**config.mk**
```make
export PLATFORM = ihp-sg13g2
export DESIGN_NAME = occ_lookup_arbiter_flat
export DESIGN_NICKNAME = d
export VERILOG_FILES = /design/src/rtl/occ_pkg.sv /design/src/rtl/occ_lookup_arbiter_if.sv /design/src/rtl/rr_arbiter.sv /design/src/rtl/occ_lookup_arbiter.sv /design/src/flat_wrapper.sv
export SDC_FILE = /design/constraint.sdc
export NUM_CORES = 1
export LEC_CHECK = 0
export CAP_MARGIN = 10
export CORE_ASPECT_RATIO = 1.25
export CORE_UTILIZATION = 40
export CTS_BUF_LIST = sg13g2_buf_4
export CTS_CLUSTER_SIZE = 5
export DETAILED_ROUTE_END_ITERATION = 10
export DONT_BUFFER_PORTS = 1
export GPL_ROUTABILITY_DRIVEN = 1
export HOLD_SLACK_MARGIN = 0.1
export SLEW_MARGIN = 25
export SYNTH_ARGS = -nofsm -noshare
export SYNTH_HDL_FRONTEND = slang
export SYNTH_HIERARCHICAL = 1
export SYNTH_SLANG_ARGS = --single-unit
```
**constraint.sdc**
```tcl
create_clock -name clk -period 2.55 [get_ports clk]
set_clock_uncertainty 0.2 [all_clocks]
set_input_delay 0.255 -clock clk [delete_from_list [all_inputs] [get_ports clk]]
set_output_delay 0.255 -clock clk [all_outputs]
set_load 0.01 [all_outputs]
```
**src/rtl/occ_pkg.sv**
```systemverilog
// Shared constants for the Occ lookup arbiter: nucleotide codes, field width,
// the row -1 address and the arbiter FSM state encoding.
package occ_pkg;

  localparam logic [1:0] NT_A = 2'd0;
  localparam logic [1:0] NT_C = 2'd1;
  localparam logic [1:0] NT_G = 2'd2;
  localparam logic [1:0] NT_T = 2'd3;

  localparam int OCC_FIELD_W = 8;

  // Row -1 of the Occ table; the ROM returns an all-zero word here.
  localparam logic [7:0] OCC_ADDR_NEG1 = 8'hFF;

  typedef enum logic {
    ST_IDLE = 1'b0,
    ST_READ = 1'b1
  } occ_state_e;

endpackage

```
**src/rtl/occ_lookup_arbiter_if.sv**
```systemverilog
// Lane request/response bundle plus the Occ ROM port of the lookup arbiter.
// master = lanes + ROM side, slave = arbiter.
interface occ_lookup_arbiter_if #(
  parameter int NUM_REQ = 4,
  parameter int ADDR_W  = 8,
  parameter int DATA_W  = 32,
  parameter int CNT_W   = 8
);

  logic [NUM_REQ-1:0]        req_valid;
  logic [NUM_REQ*ADDR_W-1:0] req_addr;
  logic [NUM_REQ*2-1:0]      req_nt;
  logic [NUM_REQ-1:0]        req_ready;

  logic [NUM_REQ-1:0]        rsp_valid;
  logic [CNT_W-1:0]          rsp_cnt;
  logic [DATA_W-1:0]         rsp_occ;
  logic                      rsp_err;

  logic                      rom_ce;
  logic [ADDR_W-1:0]         rom_addr;
  logic [DATA_W-1:0]         rom_data;
  logic                      rom_valid;

  modport master (
    output req_valid, req_addr, req_nt, rom_data, rom_valid,
    input  req_ready, rsp_valid, rsp_cnt, rsp_occ, rsp_err, rom_ce, rom_addr
  );

  modport slave (
    input  req_valid, req_addr, req_nt, rom_data, rom_valid,
    output req_ready, rsp_valid, rsp_cnt, rsp_occ, rsp_err, rom_ce, rom_addr
  );

endinterface

```
**src/rtl/rr_arbiter.sv**
```systemverilog
// Combinational round-robin picker: grants the first requester at or after
// ptr, scanning upward and wrapping. The pointer register lives in the parent.
module rr_arbiter #(
  parameter int N     = 4,
  parameter int IDX_W = $clog2(N)
) (
  input  logic [N-1:0]     req,
  input  logic [IDX_W-1:0] ptr,
  output logic [N-1:0]     gnt,
  output logic [IDX_W-1:0] gnt_idx
);

  int   idx;
  logic found;

  always_comb begin
    // NOTE: every output of a combinational block gets a default first so no
    // path leaves it unassigned and a latch is never inferred.
    gnt     = '0;
    gnt_idx = '0;
    found   = 1'b0;
    idx     = 0;
    for (int k = 0; k < N; k++) begin
      idx = int'(ptr) + k;
      if (idx >= N) idx = idx - N;
      if (!found && req[idx]) begin
        found    = 1'b1;
        gnt[idx] = 1'b1;
        gnt_idx  = IDX_W'(idx);
      end
    end
  end

endmodule

```
**src/rtl/occ_lookup_arbiter.sv**
```systemverilog
// Shares one combinational Occ ROM between NUM_REQ backward-search lanes:
// round-robin grant, one-cycle ROM read, one-cycle response pulse to the lane.
module occ_lookup_arbiter
  import occ_pkg::*;
#(
  parameter int NUM_REQ = 4,
  parameter int ADDR_W  = 8,
  parameter int DATA_W  = 32,
  parameter int CNT_W   = OCC_FIELD_W
) (
  input  logic                 clk,
  input  logic                 rst,
  occ_lookup_arbiter_if.slave  bus
);

  localparam int IDX_W = $clog2(NUM_REQ);

  occ_state_e         state;
  logic [IDX_W-1:0]   ptr;
  logic [IDX_W-1:0]   lat_g;
  logic [1:0]         lat_nt;
  logic [NUM_REQ-1:0] gnt;
  logic [IDX_W-1:0]   gnt_idx;
  logic               grant_ok;
  logic               grant;

  rr_arbiter #(
    .N     (NUM_REQ),
    .IDX_W (IDX_W)
  ) u_rr_arbiter (
    .req     (bus.req_valid),
    .ptr     (ptr),
    .gnt     (gnt),
    .gnt_idx (gnt_idx)
  );

  // Gating with rst keeps a lane from seeing a handshake the FSM will not take.
  assign grant_ok      = (state == ST_IDLE) && !rst;
  assign grant         = grant_ok && (|bus.req_valid);
  assign bus.req_ready = grant_ok ? gnt : '0;

  always_ff @(posedge clk) begin
    // NOTE: sequential state uses non-blocking assignments so every register
    // samples pre-edge values regardless of statement order.
    if (rst) begin
      state         <= ST_IDLE;
      ptr           <= '0;
      lat_g         <= '0;
      lat_nt        <= '0;
      bus.rom_ce    <= 1'b0;
      bus.rom_addr  <= '0;
      bus.rsp_valid <= '0;
      bus.rsp_cnt   <= '0;
      bus.rsp_occ   <= '0;
      bus.rsp_err   <= 1'b0;
    end else begin
      bus.rsp_valid <= '0;
      unique case (state)
        ST_IDLE: begin
          if (grant) begin
            lat_g        <= gnt_idx;
            lat_nt       <= bus.req_nt[int'(gnt_idx)*2 +: 2];
            bus.rom_ce   <= 1'b1;
            bus.rom_addr <= bus.req_addr[int'(gnt_idx)*ADDR_W +: ADDR_W];
            ptr          <= (gnt_idx == IDX_W'(NUM_REQ - 1)) ? '0 : gnt_idx + IDX_W'(1);
            state        <= ST_READ;
          end
        end
        ST_READ: begin
          // A read with rom_valid low is reported as an error with zeroed data.
          bus.rsp_err        <= ~bus.rom_valid;
          bus.rsp_occ        <= bus.rom_valid ? bus.rom_data : '0;
          bus.rsp_cnt        <= bus.rom_valid ? bus.rom_data[int'(lat_nt)*CNT_W +: CNT_W] : '0;
          bus.rsp_valid[lat_g] <= 1'b1;
          bus.rom_ce         <= 1'b0;
          bus.rom_addr       <= '0;
          state              <= ST_IDLE;
        end
        default: state <= ST_IDLE;
      endcase
    end
  end

endmodule
```
**src/flat_wrapper.sv**
```systemverilog
// flat-port wrapper written by rule: the top's interface ports become plain ports
module occ_lookup_arbiter_flat import occ_pkg::*;
#(
  parameter int NUM_REQ = 4,
  parameter int ADDR_W  = 8,
  parameter int DATA_W  = 32,
  parameter int CNT_W   = OCC_FIELD_W
)
  (clk, rst, bus_req_valid, bus_req_addr, bus_req_nt, bus_rom_data, bus_rom_valid, bus_req_ready, bus_rsp_valid, bus_rsp_cnt, bus_rsp_occ, bus_rsp_err, bus_rom_ce, bus_rom_addr);
  occ_lookup_arbiter_if #(.NUM_REQ(NUM_REQ), .ADDR_W(ADDR_W), .DATA_W(DATA_W), .CNT_W(CNT_W)) bus_i ();
  input  logic clk;
  input  logic rst;
  input wire logic [$bits(bus_i.req_valid)-1:0] bus_req_valid;
  input wire logic [$bits(bus_i.req_addr)-1:0] bus_req_addr;
  input wire logic [$bits(bus_i.req_nt)-1:0] bus_req_nt;
  input wire logic [$bits(bus_i.rom_data)-1:0] bus_rom_data;
  input wire logic [$bits(bus_i.rom_valid)-1:0] bus_rom_valid;
  output wire logic [$bits(bus_i.req_ready)-1:0] bus_req_ready;
  output wire logic [$bits(bus_i.rsp_valid)-1:0] bus_rsp_valid;
  output wire logic [$bits(bus_i.rsp_cnt)-1:0] bus_rsp_cnt;
  output wire logic [$bits(bus_i.rsp_occ)-1:0] bus_rsp_occ;
  output wire logic [$bits(bus_i.rsp_err)-1:0] bus_rsp_err;
  output wire logic [$bits(bus_i.rom_ce)-1:0] bus_rom_ce;
  output wire logic [$bits(bus_i.rom_addr)-1:0] bus_rom_addr;
  assign bus_i.req_valid = bus_req_valid;
  assign bus_i.req_addr = bus_req_addr;
  assign bus_i.req_nt = bus_req_nt;
  assign bus_i.rom_data = bus_rom_data;
  assign bus_i.rom_valid = bus_rom_valid;
  assign bus_req_ready = bus_i.req_ready;
  assign bus_rsp_valid = bus_i.rsp_valid;
  assign bus_rsp_cnt = bus_i.rsp_cnt;
  assign bus_rsp_occ = bus_i.rsp_occ;
  assign bus_rsp_err = bus_i.rsp_err;
  assign bus_rom_ce = bus_i.rom_ce;
  assign bus_rom_addr = bus_i.rom_addr;
  occ_lookup_arbiter #(.NUM_REQ(NUM_REQ), .ADDR_W(ADDR_W), .DATA_W(DATA_W), .CNT_W(CNT_W)) u_core (.clk(clk), .rst(rst), .bus(bus_i));
endmodule
```
* Yosys cells after proc, flatten, opt, wreduce, memory -nomap -nowiden *
Index checks and enable logic that the tools add are counted.
Widths: inputs -> output; s select.

storage, ports and cells
  bits in latches = 0
  memories = 0
  output and inout bits = 58
  bits in writable memories = 0
  word-level logic and storage cells = 106
  ROM bits = 0
  register bits after elaboration = 61

cells by class
  mux-type cells = 47
  divide/modulo/power cells = 0
  $mul = 0
  $lt $le $gt $ge = 14
  reductions and logical operators = 17
  equal/unequal tests = 2
  bitwise gates (word level) = 5
  add/sub/neg operators = 8
  shifts and indexed selects = 3

operators with widths
  kind                 count
  $mux 32              5
  $ge 32x1->1 const B  4
  $lt 32x4->1 const B  4
  $shiftx 32x6->8      2
  $mux 4               5
  $mux 1               18
  $mux 8               2
  $pmux 8 s2           1
  $or 4x4->4           3
  $sub 3x3->4 const B  3
  $demux 1 s2          5
  $logic_and 1x1->1    10
  $mux 2               5
  $ge 3x3->1 const B   3
  $bmux 1 s2           4
  $shiftx 8x4->2       1
  $add 2x2->3 const B  2
  $logic_not 1->1      4
  $pmux 1 s2           2
  $reduce_or 4->1      1
  $sub 2x3->4 const B  1
  $add 2x1->3 const B  1
  $ge 2x3->1 const B   1
  $lt 2x3->1 const B   1
  other kinds (7)      8

* Depth between registers and ports, before layout *
Gate-level depths: netlist of run 1.

  depth after elaboration = 18
  depth in mapped cells = 9
  depth with buffers taken out = 6

* Hierarchy *
Netlist of run 1, hierarchy kept.

modules (own cells, without submodules)
  module              times used  area each (µm²)  cells each
  occ_lookup_arbiter  1           5474.0           278
  rr_arbiter          1           308.4            34

* Worst setup path before layout of run 1 *
Ideal clock, no wire load.

  path type = register to register
  from = reg u_core.ptr[1]
  to = reg u_core/bus.rom_addr[1] (netlist name)
  path buffers = 3
  stages on the path, launching flop included = 9
  clock period less this slack = 1.408 ns
  path slack = 1.142 ns
  required time = 2.231 ns
  arrival time = 1.089 ns
  library setup time = 0.119 ns
  cell sequence = dfrbpq_1 > buf_8 > nand2b_1 > a21oi_1 > nor3_1 > buf_4 > buf_8 > mux4_1 > a21o_1

on the way
  longest elaborated chain between the ends = 18
  elaborated cells between the ends (all ways) = 43
  classes of those cells = add/sub (7); order compare (4); shift (1); mux (25); reduce/logical (6)

ends and longest elaborated chain
  element                                                               line                      RTL
  start, declared                                                       occ_lookup_arbiter.sv:19  logic [IDX_W-1:0] ptr;
  start signal, assigned                                                occ_lookup_arbiter.sv:65  ptr <= (gnt_idx == IDX_W'(NUM_REQ - 1)) ? '0 : gnt_idx + IDX_W'(1);
  parallel branches: the longest is 14 deep, another holds $sub 3x3->4  n/a
  $mux 2 *                                                              rr_arbiter.sv:26          if (!found && req[idx]) begin
  via u_core.gnt_idx[0]                                                 occ_lookup_arbiter.sv:23  logic [IDX_W-1:0] gnt_idx;
  $shiftx 32x6->8 *                                                     occ_lookup_arbiter.sv:64  bus.rom_addr <= bus.req_addr[int'(gnt_idx)*ADDR_W +: ADDR_W];
  $mux 8 *                                                              occ_lookup_arbiter.sv:60  if (grant) begin
  $pmux 8 s2 *                                                          occ_lookup_arbiter.sv:58  unique case (state)

Mark *: on every way through the listed nets, which the timed path passes. The select of a mux whose other input is x is not followed.
A chain may end at the register's enable or synchronous reset.

* Final worst setup path of run 1 *
  from = reg u_core.ptr[1]
  to = reg u_core/bus.rom_addr[6] (netlist name)

on the way
  longest elaborated chain between the ends = 18
  elaborated cells between the ends (all ways) = 43
  classes of those cells = add/sub (7); order compare (4); shift (1); mux (25); reduce/logical (6)

ends and longest elaborated chain
  element                                                               line
  parallel branches: the longest is 14 deep, another holds $sub 3x3->4  n/a
  $mux 2 *                                                              rr_arbiter.sv:26
  via u_core.gnt_idx[0]                                                 occ_lookup_arbiter.sv:23
  $shiftx 32x6->8 *                                                     occ_lookup_arbiter.sv:64
  $mux 8 *                                                              occ_lookup_arbiter.sv:60
  $pmux 8 s2 *                                                          occ_lookup_arbiter.sv:58

Marked as above.

==> flow_summary.ini, run 1 <==
[setup_path]
timing.critical_path.to = u_core/bus.rom_addr[6]$_SDFFE_PP0P_
reg2reg_slack_ns = 0.12
path_cells = buf_1 -> nand2_1 -> a21oi_1 -> nor3_1 -> mux4_1 -> dlygate4sd3_1 -> a21o_1 -> dlygate4sd3_1
slowest_stage = nor3_1
worst_setup_sp_type = flip-flop
req_time_crit_path_ns = 2.51
critPathMaxStageDelay_ns = 0.44
crit_path_end_kind = flip-flop
path_delay_family = buffers and inverters
critPathMaxFanout = 8
worstRegToRegCells = 8
reg2reg_from = u_core/ptr[1]$_SDFFE_PP0P_
critical_path.n_buffers_inverters = 3
cp_num_cells = 8
worst_setup_path_startpoint = u_core/ptr[1]$_SDFFE_PP0P_
criticalPathCategory = reg2reg
critical_path.reg2reg.endpoint = u_core/bus.rom_addr[6]$_SDFFE_PP0P_
cpMostUsedCell = dlygate4sd3_1
worstPathArrival_ns = 2.39

[clocking]
post-cts-setup-buffer-count = 0
clock_tree.buffer_depth = 2
cts-buffers-inserted = 17
clock_latency_ns = 0.28
ctsHtreeMaxLevel = 4
cts_tree = done
ctsResizeCount = 0
clock_sinks = 61
root_buffer = buf_4
clk_pin_slew_ns = 0.04
ctsHoldBuffers = 59

[detailed_routing]
drt-vias-per-instance = 5.685
drtAntennaViolNets = 0
drt_first_iter_violations = 106
detailedRoute.firstPassIterationCount = 4
wl_metal4_um = 483
vias = 2615
finalWirelength_mm = 13.49
routed_wl_per_cell_um = 29.33
metal2Wirelength_mm = 7.137
route.metal3.wl_mm = 5.872
detail_route.drc_violations = 0

[finish]
layout.cells.most_common_list = dlygate4sd3_1, dfrbpq_1, tiehi
area_delta_synth_final_pct = 29.37
post_route_cells_drive_above_1_share = 0.05435
finalNetCount = 538
layout.filler_cells = 778
finish.cell_count_without_fillers = 460
postLayoutCoreUtil = 0.5283
insertedDiodeCount = 0
final_common_cell = dlygate4sd3_1

[timing]
setup_slack_ns = 0.1243
fin_worst_hold_slack_ns = 0.1040
finalSetupTns_ns = 0
rsz_0062_raised_after_global_routing = no
max_slew_margin = 0.7773
worst-slew-pin-transition_ns = 0.5583
setup_viol_count_final = 0
report.final.hold_viol_count = 0
period_minus_slack_ns = 2.426
final-max-slew-violation-count = 0
finalCritPeriodShare = 0.9513
fmax_mhz = 412.3
drv_fanout = 1

[place]
dp_hpwl_mm = 9.728
port_buffers = 0
detailedPlace.worstSlack_ns = 0.7305
gpl.final_weighted_congestion = 0.6402
numPlacedInstances = 371

[global_routing]
antenna_found_initial = 0
first_global_vias = 2628
grt_util_all_layers = 0.07541
global_route.overflow_total = 0
grt_first_pass_wirelength_mm = 19.76
grt_start_max_net_pins = 17

[die]
coreArea_mm2 = 0.01416
die-height_um = 169.4
placementRows = 35
fp.dieArea_mm2 = 0.02415
floorplan.die.width_um = 142.5
well_tap_count = 0
start_util = 0.4083
ios = 137

[synthesis]
syn_inst = 312
post_synth_main_area_contributors = dfrbpq_1, mux4_1, o21ai_1, nand2_1, inv_1
syn_area_per_cell_um2 = 18.53
ys.warnings.count = 5
synthesis.area_mm2 = 0.005782
yosysTopAreaCell = dfrbpq_1
synth_top_area_share = 0.5168
ys_types = 27
number_of_register_bits_inferred_by_synthesis = 61
synth.yosys.seq_area_share = 0.5168

[run]
timing.max_cap.violations = 0

[hold_path]
worst_hold_class = reg2reg

[power_and_ir_drop]
cellLeakagePower_nw = 465.5
cellPowerDensity_mw_per_mm2 = 293.5
vdd.ir_drop.worst_v = 0.003903

[outcome]
outcome = finished, violations left
violated_checks = max-fanout violations
## cell families after synthesis
kind of cell | after synthesis | share of synthesized area
AND/OR/NAND/NOR | 85 | 0.1343
AO/OA/AOI/OAI | 75 | 0.1318
buffers and inverters | 71 | 0.09476
flip-flops | 61 | 0.5168
multiplexers | 18 | 0.1186
XOR/XNOR | 1 | 0.002510
other | 1 | 0.001255
## per-stage QoR
| stage | power, mW | area [um2] |
|---|---|---|
| after global placement | 1.634 | 6109 |
| after global routing | 2.278 | 7481 |
| after detailed placement | 1.637 | 6109 |
| final | 2.195 | 7481 |
| after CTS | 2.194 | 7336 |
| after floorplan | 1.605 | 6218 |
## worst min path at each step
stage                                  from                                  to  slack [ns]  cells after the start
3_3_place_gp   u_core/lat_g[0]$_SDFFE_PP0P_  u_core/bus.rsp_valid[0]$_SDFF_PP0_        0.08                      1
3_5_place_dp   u_core/lat_g[0]$_SDFFE_PP0P_  u_core/bus.rsp_valid[2]$_SDFF_PP0_        0.08                      1
6_report       u_core/lat_g[1]$_SDFFE_PP0P_  u_core/bus.rsp_valid[0]$_SDFF_PP0_        0.10                      1
5_1_grt                    bus_rom_data[13]  u_core/bus.rsp_cnt[5]$_SDFFE_PP0P_        0.10                      3
2_1_floorplan  u_core/lat_g[0]$_SDFFE_PP0P_  u_core/bus.rsp_valid[2]$_SDFF_PP0_        0.06                      1
4_1_cts                     bus_rom_data[9]  u_core/bus.rsp_cnt[1]$_SDFFE_PP0P_        0.10                      3
## where the power goes
group / total (mW) / switching, mW / internal [mW]
sequential: 1.40 / 0.0405 / 1.36
combinational: 0.322 / 0.113 / 0.209
clock: 0.473 / 0.227 / 0.245
total: 2.20 / 0.381 / 1.81
## cell type report
type | count | area (um2) | share of cell area
Sequential cell | 61 | 2988 | 0.3995
Multi-Input combinational cell | 179 | 2239 | 0.2993
Timing Repair Buffer | 91 | 1286 | 0.1720
Tie cell | 61 | 442.7 | 0.05918
Inverter | 48 | 261.3 | 0.03493
Clock buffer | 17 | 246.8 | 0.03299
Clock inverter | 3 | 16.33 | 0.002183
## sequential cells by signal, summed over array words and instances (netlist names)
name,cells
u_core/state,1
u_core/lat_nt,2
u_core/ptr,2
u_core/lat_g,2
u_core/bus.rsp_valid,4
u_core/bus.rsp_err,1
u_core/bus.rsp_occ,32
u_core/bus.rsp_cnt,8
u_core/bus.rom_ce,1
u_core/bus.rom_addr,8
## synthesized netlist by cell type
cell type / number
buf_1: 4
nor2_2: 1
buf_8: 4
nand2_1: 40
inv_1: 48
or2_1: 3
a21oi_1: 10
nand3b_1: 2
buf_2: 10
tiehi: 1
nor2b_1: 8
xor2_1: 1
o21ai_1: 43
a221oi_1: 2
and2_1: 4
nor2_1: 4
nand2b_1: 3
a21o_1: 19
buf_4: 5
a22oi_1: 1
nor4_1: 4
nand3_1: 6
nor4_2: 5
dfrbpq_1: 61
mux4_1: 18
or4_1: 1
nor3_1: 4
## routing by layer
metal | part of all wire | up-vias | global-route usage
Metal5 | 0 | - | 0
Metal3 | 0.44 | 84 | 0.1184
Metal2 | 0.53 | 1172 | 0.1903
Metal1 | - | 1359 | -
Metal4 | 0.036 | 0 | 0
Note: power is estimated with default switching activity, not from simulation.
==> inputs of run 2 (changes only) <==
==> constraint.sdc (replaced) <==
create_clock -name clk -period 2.55 [get_ports clk]
set_clock_uncertainty 0.2 [all_clocks]
set_input_delay 0 -clock clk [delete_from_list [all_inputs] [get_ports clk]]
set_output_delay 0 -clock clk [all_outputs]
set_load 0.01 [all_outputs]
==> run 2 against run 1 <==
The run still ends with max-fanout violations unresolved. Wire length rose by 9.8%. Final cell count rose by 10%. Count of clock-buffer cells in the layout did not move. Sequential share of layout area fell by 3.6 points. Register-to-register slack improved by 0.05 ns. Clock power rose by 2%. Critical endpoint is now u_core/lat_nt[0]$_SDFFE_PP0P_.
==> flow_summary.ini, run 2 (same netlist as run 1, synthesis figures left out) <==
[hold_path]
min-delay-start = u_core/lat_g[0]$_SDFFE_PP0P_
worst_hold_class = reg2reg
timing.hold.worst_endpoint = u_core/bus.rsp_valid[2]$_SDFF_PP0_
min_path_cells = 1

[finish]
flip_flop_count_of_the_largest_register_after_layout = 32
area_delta_synth_final_pct = 42.30
post_route_cells_drive_above_1_share = 0.04941
insertedDiodeCount = 0
layout.cells.most_common_list = dlygate4sd3_1, dfrbpq_1, tiehi
largest_register = u_core/bus.rsp_occ
final_common_cell = dlygate4sd3_1
finalNetCount = 584
layout_top_registers = u_core/bus.rsp_occ x32, u_core/bus.rom_addr x8, u_core/bus.rsp_cnt x8

[setup_path]
req_time_crit_path_ns = 2.50
crit_path_end_kind = flip-flop
worstRegToRegCells = 10
reg2reg_from = u_core/ptr[1]$_SDFFE_PP0P_
criticalPathCategory = reg2reg
worst_setup_sp_type = flip-flop
critical_path.reg2reg.endpoint = u_core/lat_nt[0]$_SDFFE_PP0P_
critPathMaxFanout = 8
reg2reg_slack_ns = 0.17
worst_setup_path_startpoint = u_core/ptr[1]$_SDFFE_PP0P_
worstPathArrival_ns = 2.33

[die]
coreArea_mm2 = 0.01416
start_util = 0.4083
floorplan.die.width_um = 142.5
placementRows = 35
well_tap_count = 0
fp.dieArea_mm2 = 0.02415
die-height_um = 169.4
ios = 137

[global_routing]
grt_start_max_net_pins = 18
grtUsagemetal3 = 0.1213
grt.busiest_layer = Metal2
grt_first_pass_wirelength_mm = 21.77
global_route.overflow_total = 0
grt_use_metal2 = 0.2176
first_global_vias = 2890
antenna_found_initial = 0
grt_util_metal4 = 0.003209
grt_util_all_layers = 0.08298

[timing]
max_slew_margin = 0.8674
worst-slew-pin-transition_ns = 0.3324
fmax_mhz = 420.6
rsz_0062_raised_after_global_routing = no
report.final.hold_viol_count = 0
drv_fanout = 1
setup_slack_ns = 0.1725
final-max-slew-violation-count = 0
period_minus_slack_ns = 2.378
finalCritPeriodShare = 0.9324
setup_viol_count_final = 0
finalSetupTns_ns = 0

[detailed_routing]
route.metal3.wl_mm = 6.058
drt-vias-per-instance = 5.745
drtAntennaViolNets = 0
detail_route.drc_violations = 0
drt_first_iter_violations = 165
wl_metal4_um = 594
metal2Wirelength_mm = 8.160
vias = 2907
finalWirelength_mm = 14.81
routed_wl_per_cell_um = 29.27
detailedRoute.firstPassIterationCount = 4

[place]
dp_hpwl_mm = 9.803
port_buffers = 0
detailedPlace.worstSlack_ns = 0.6929
gpl.final_weighted_congestion = 0.6391

[clocking]
cts_tree = done
post-cts-setup-buffer-count = 0
clock_tree.buffer_depth = 2
cts-buffers-inserted = 17
ctsHtreeMaxLevel = 4
root_buffer = buf_4
clock_sinks = 61
clock_latency_ns = 0.28
clk_pin_slew_ns = 0.04

[power_and_ir_drop]
vdd.ir_drop.worst_v = 0.007146
cellPowerDensity_mw_per_mm2 = 272.7
cellLeakagePower_nw = 440.5

[run]
timing.max_cap.violations = 0

[outcome]
outcome = finished, violations left
violated_checks = max-fanout violations
==> run 2: changes by cell type in the layout (fill, tap and decap cells not counted) <==
cell           previous run  this run
buf_1                    22        24
dlygate4sd3_1            67       112
nor3_1                    4         3
nor3_2                    0         1
buf_2                     1         0
==> run 2: where the power goes <==
group	internal, mW	switching (mW)
Combinational	0.232	0.129
Sequential	1.36	0.0408
Clock	0.245	0.236
==> run 2: layer usage <==
layer | share of wire | up-vias
Metal1 | - | 1453
Metal5 | 0 | -
Metal4 | 0.040 | 0
Metal3 | 0.41 | 91
Metal2 | 0.55 | 1363
==> run 2: how the worst max path moves through the flow <==
stage	cells past startpoint	slack [ns]	to
2_1_floorplan	8	1.14	u_core/bus.rom_addr[1]$_SDFFE_PP0P_
3_3_place_gp	7	0.77	u_core/bus.rom_addr[5]$_SDFFE_PP0P_
3_5_place_dp	8	0.69	u_core/lat_nt[0]$_SDFFE_PP0P_
4_1_cts	9	0.01	u_core/bus.rom_addr[4]$_SDFFE_PP0P_
5_1_grt	10	0.05	u_core/lat_nt[0]$_SDFFE_PP0P_
6_report	10	0.17	u_core/lat_nt[0]$_SDFFE_PP0P_
==> run 2: area by class of cell <==
class,count,area (um2)
repair buffers,137,2027
flip-flops and latches,61,2988
clock buffers,17,246.8
tie cells,61,442.7
fillers,697,5933
clock inverters,3,16.33
inverters,48,261.3
multi-input cells,179,2246
==> run 2: worst max-delay path: stages (launching register included) <==
cell and delay [ns]:
dfrbpq_1 0.21, buf_1 0.15, nand2_1 0.07, a21oi_1 0.07, dlygate4sd3_1 0.41, nor3_2 0.24
buf_8 0.18, mux4_1 0.22, dlygate4sd3_1 0.39, nand3_1 0.06, o21ai_1 0.06
==> run 2: metrics by stage <==
step	util	power (mW)	hold WS [ns]	std cells	area, um2
2_1_floorplan	-	1.605	-0.1243	372	6218
3_3_place_gp	0.4318	1.633	-0.1346	372	6115
3_5_place_dp	0.4318	1.638	-0.1328	372	6115
4_1_cts	0.5668	2.228	-0.1935	493	8027
5_1_grt	0.5810	2.323	0.1162	506	8228
6_report	0.5810	2.244	0.1034	506	8228
==> run 2: repair_timing <==
| item | CTS | global route |
|---|---|---|
| resized for setup | 0 | 1 |
| hold endpoints to repair | 65 | 6 |
| endpoints found under the setup margin | 0 | 5 |
| hold buffers | 101 | 11 |
==> inputs of run 3 (changes only) <==
Settings changed: CTS_CLUSTER_SIZE 5 to not set, PLACE_DENSITY set to 0.64.
==> run 3 against run 2 <==
The run still ends with max-fanout violations unresolved. Sequential cell count is the same. Core utilization shrank 0.87 points. Setup slack gained 0.018 ns. Count of clock-buffer cells in the layout is the same. Non-clock buffer count shrank 8. Combinational power grew 1%. Die area is the same. Power grew 0.11%. Final area shrank 1.5%. Critical path depth shrank 1. Wire length shrank 0.97%. Via count shrank 1.2%. Critical path type unchanged. Critical endpoint is now u_core/bus.rom_addr[4]$_SDFFE_PP0P_. Largest cell class unchanged.
==> flow_summary.ini, run 3 (same netlist as run 1, synthesis figures left out) <==
[setup_path]
critPathMaxFanout = 8
criticalPathCategory = reg2reg
path_delay_family = buffers and inverters
reg2reg_slack_ns = 0.19
worstPathArrival_ns = 2.33
path_cells = buf_1 -> a21oi_1 -> o21ai_1 -> dlygate4sd3_1 -> a22oi_1 -> buf_1 -> mux4_1 -> dlygate4sd3_1 -> a21o_1
worst_setup_path_startpoint = u_core/ptr[1]$_SDFFE_PP0P_
worst_setup_sp_type = flip-flop
reg2reg_from = u_core/ptr[1]$_SDFFE_PP0P_
crit_path_end_kind = flip-flop
critical_path.n_buffers_inverters = 4
slowest_stage = dlygate4sd3_1
req_time_crit_path_ns = 2.52
critPathMaxStageDelay_ns = 0.39

[clocking]
cts-buffers-inserted = 17
clk_pin_slew_ns = 0.04
post-cts-setup-buffer-count = 0
clock_sinks = 61
root_buffer = buf_4
ctsHtreeMaxLevel = 4
cts_tree = done
clock_tree.buffer_depth = 2
clock_latency_ns = 0.28

[detailed_routing]
detailedRoute.firstPassIterationCount = 4
drtAntennaViolNets = 0
vias = 2873
wl_metal4_um = 533
top_layer = Metal4
drt_first_iter_violations = 180
finalWirelength_mm = 14.67
detail_route.drc_violations = 0
route.metal3.wl_mm = 6.044
routed_wl_per_cell_um = 29.46
drt-vias-per-instance = 5.769
metal2Wirelength_mm = 8.092

[power_and_ir_drop]
cellLeakagePower_nw = 444.9
vdd.ir_drop.worst_v = 0.004234
totalPowerFinal_mw = 2.246
cellPowerDensity_mw_per_mm2 = 277.1

[global_routing]
grt_util_all_layers = 0.08164
grt_start_max_net_pins = 18
first_global_vias = 2849
antenna_found_initial = 0
global_route.overflow_total = 0
grt_first_pass_wirelength_mm = 21.43

[place]
dp_hpwl_mm = 9.627
numPlacedInstances = 371
port_buffers = 0
gpl.final_weighted_congestion = 0.5851
detailedPlace.worstSlack_ns = 0.6915

[timing]
finalCritPeriodShare = 0.9252
setup_viol_count_final = 0
rsz_0062_raised_after_global_routing = no
max_slew_margin = 0.8585
final-max-slew-violation-count = 0
fin_worst_hold_slack_ns = 0.1051
worst-slew-pin-transition_ns = 0.3548
period_minus_slack_ns = 2.359
report.final.hold_viol_count = 0
setup_slack_ns = 0.1906
fmax_mhz = 423.8
drv_fanout = 1
finalSetupTns_ns = 0

[finish]
finalNetCount = 576
layout_top_registers = u_core/bus.rsp_occ x32, u_core/bus.rom_addr x8, u_core/bus.rsp_cnt x8
insertedDiodeCount = 0
largest_register = u_core/bus.rsp_occ
finish.cell_count_without_fillers = 498
layout.filler_cells = 715
flip_flop_count_of_the_largest_register_after_layout = 32
layout.cells.most_common_list = dlygate4sd3_1, dfrbpq_1, tiehi
final_common_cell = dlygate4sd3_1
area_delta_synth_final_pct = 40.16
post_route_cells_drive_above_1_share = 0.05020

[die]
die-height_um = 169.4
coreArea_mm2 = 0.01416
floorplan.die.width_um = 142.5
fp.dieArea_mm2 = 0.02415
well_tap_count = 0
placementRows = 35
ios = 137
start_util = 0.4083

[run]
timing.max_cap.violations = 0

[hold_path]
min-delay-start = u_core/lat_nt[1]$_SDFFE_PP0P_
worst_hold_class = reg2reg

[outcome]
outcome = finished, violations left
violated_checks = max-fanout violations
run 3: cell types whose count changed in the layout (fill, tap and decap cells not counted):
cell / before / now
dlygate4sd3_1: 112 / 104
dlygate4sd2_1: 0 / 1
buf_1: 24 / 23
run 3: final timing paths:
path                                    endpoint  cells after the start
min                u_core/lat_nt[1]$_SDFFE_PP0P_                      2
min reg2reg        u_core/lat_nt[1]$_SDFFE_PP0P_                      2
max          u_core/bus.rom_addr[4]$_SDFFE_PP0P_                      9
max reg2reg  u_core/bus.rom_addr[4]$_SDFFE_PP0P_                      9
run 3: layout make-up:
type / count / area, um2 / share of cell area
clock buffers: 17 / 246.8 / 0.03045
clock inverters: 3 / 16.33 / 0.002015
inverters: 48 / 261.3 / 0.03224
multi-input cells: 179 / 2246 / 0.2771
flip-flops and latches: 61 / 2988 / 0.3687
tie cells: 61 / 442.7 / 0.05462
repair buffers: 129 / 1903 / 0.2348
run 3: stage by stage:
stage | area [um2] | util
2_1_floorplan | 6218 | -
3_3_place_gp | 6107 | 0.4313
3_5_place_dp | 6107 | 0.4313
4_1_cts | 8020 | 0.5663
5_1_grt | 8105 | 0.5723
6_report | 8105 | 0.5723
run 3: metal layers:
layer,vias to the layer above,global-route usage
Metal5,-,0
Metal4,0,0.001133
Metal2,1350,0.2169
Metal1,1431,-
Metal3,92,0.1187
run 3: report_power, final:
group / switching [mW] / internal (mW)
Clock: 0.236 / 0.245
Sequential: 0.0406 / 1.36
Combinational: 0.130 / 0.234
run 3: repair_timing:
action                                  in CTS  in global routing
endpoints found under the hold margin       65                  3
endpoints found under the setup margin       0                 12
hold buffers                               101                  4
resized for setup                            0                  2
run 3: tightest hold or removal path, stage by stage (launching register included):
cell and delay [ns]:
dfrbpq_1 0.18, nand2b_1 0.04, o21ai_1 0.05
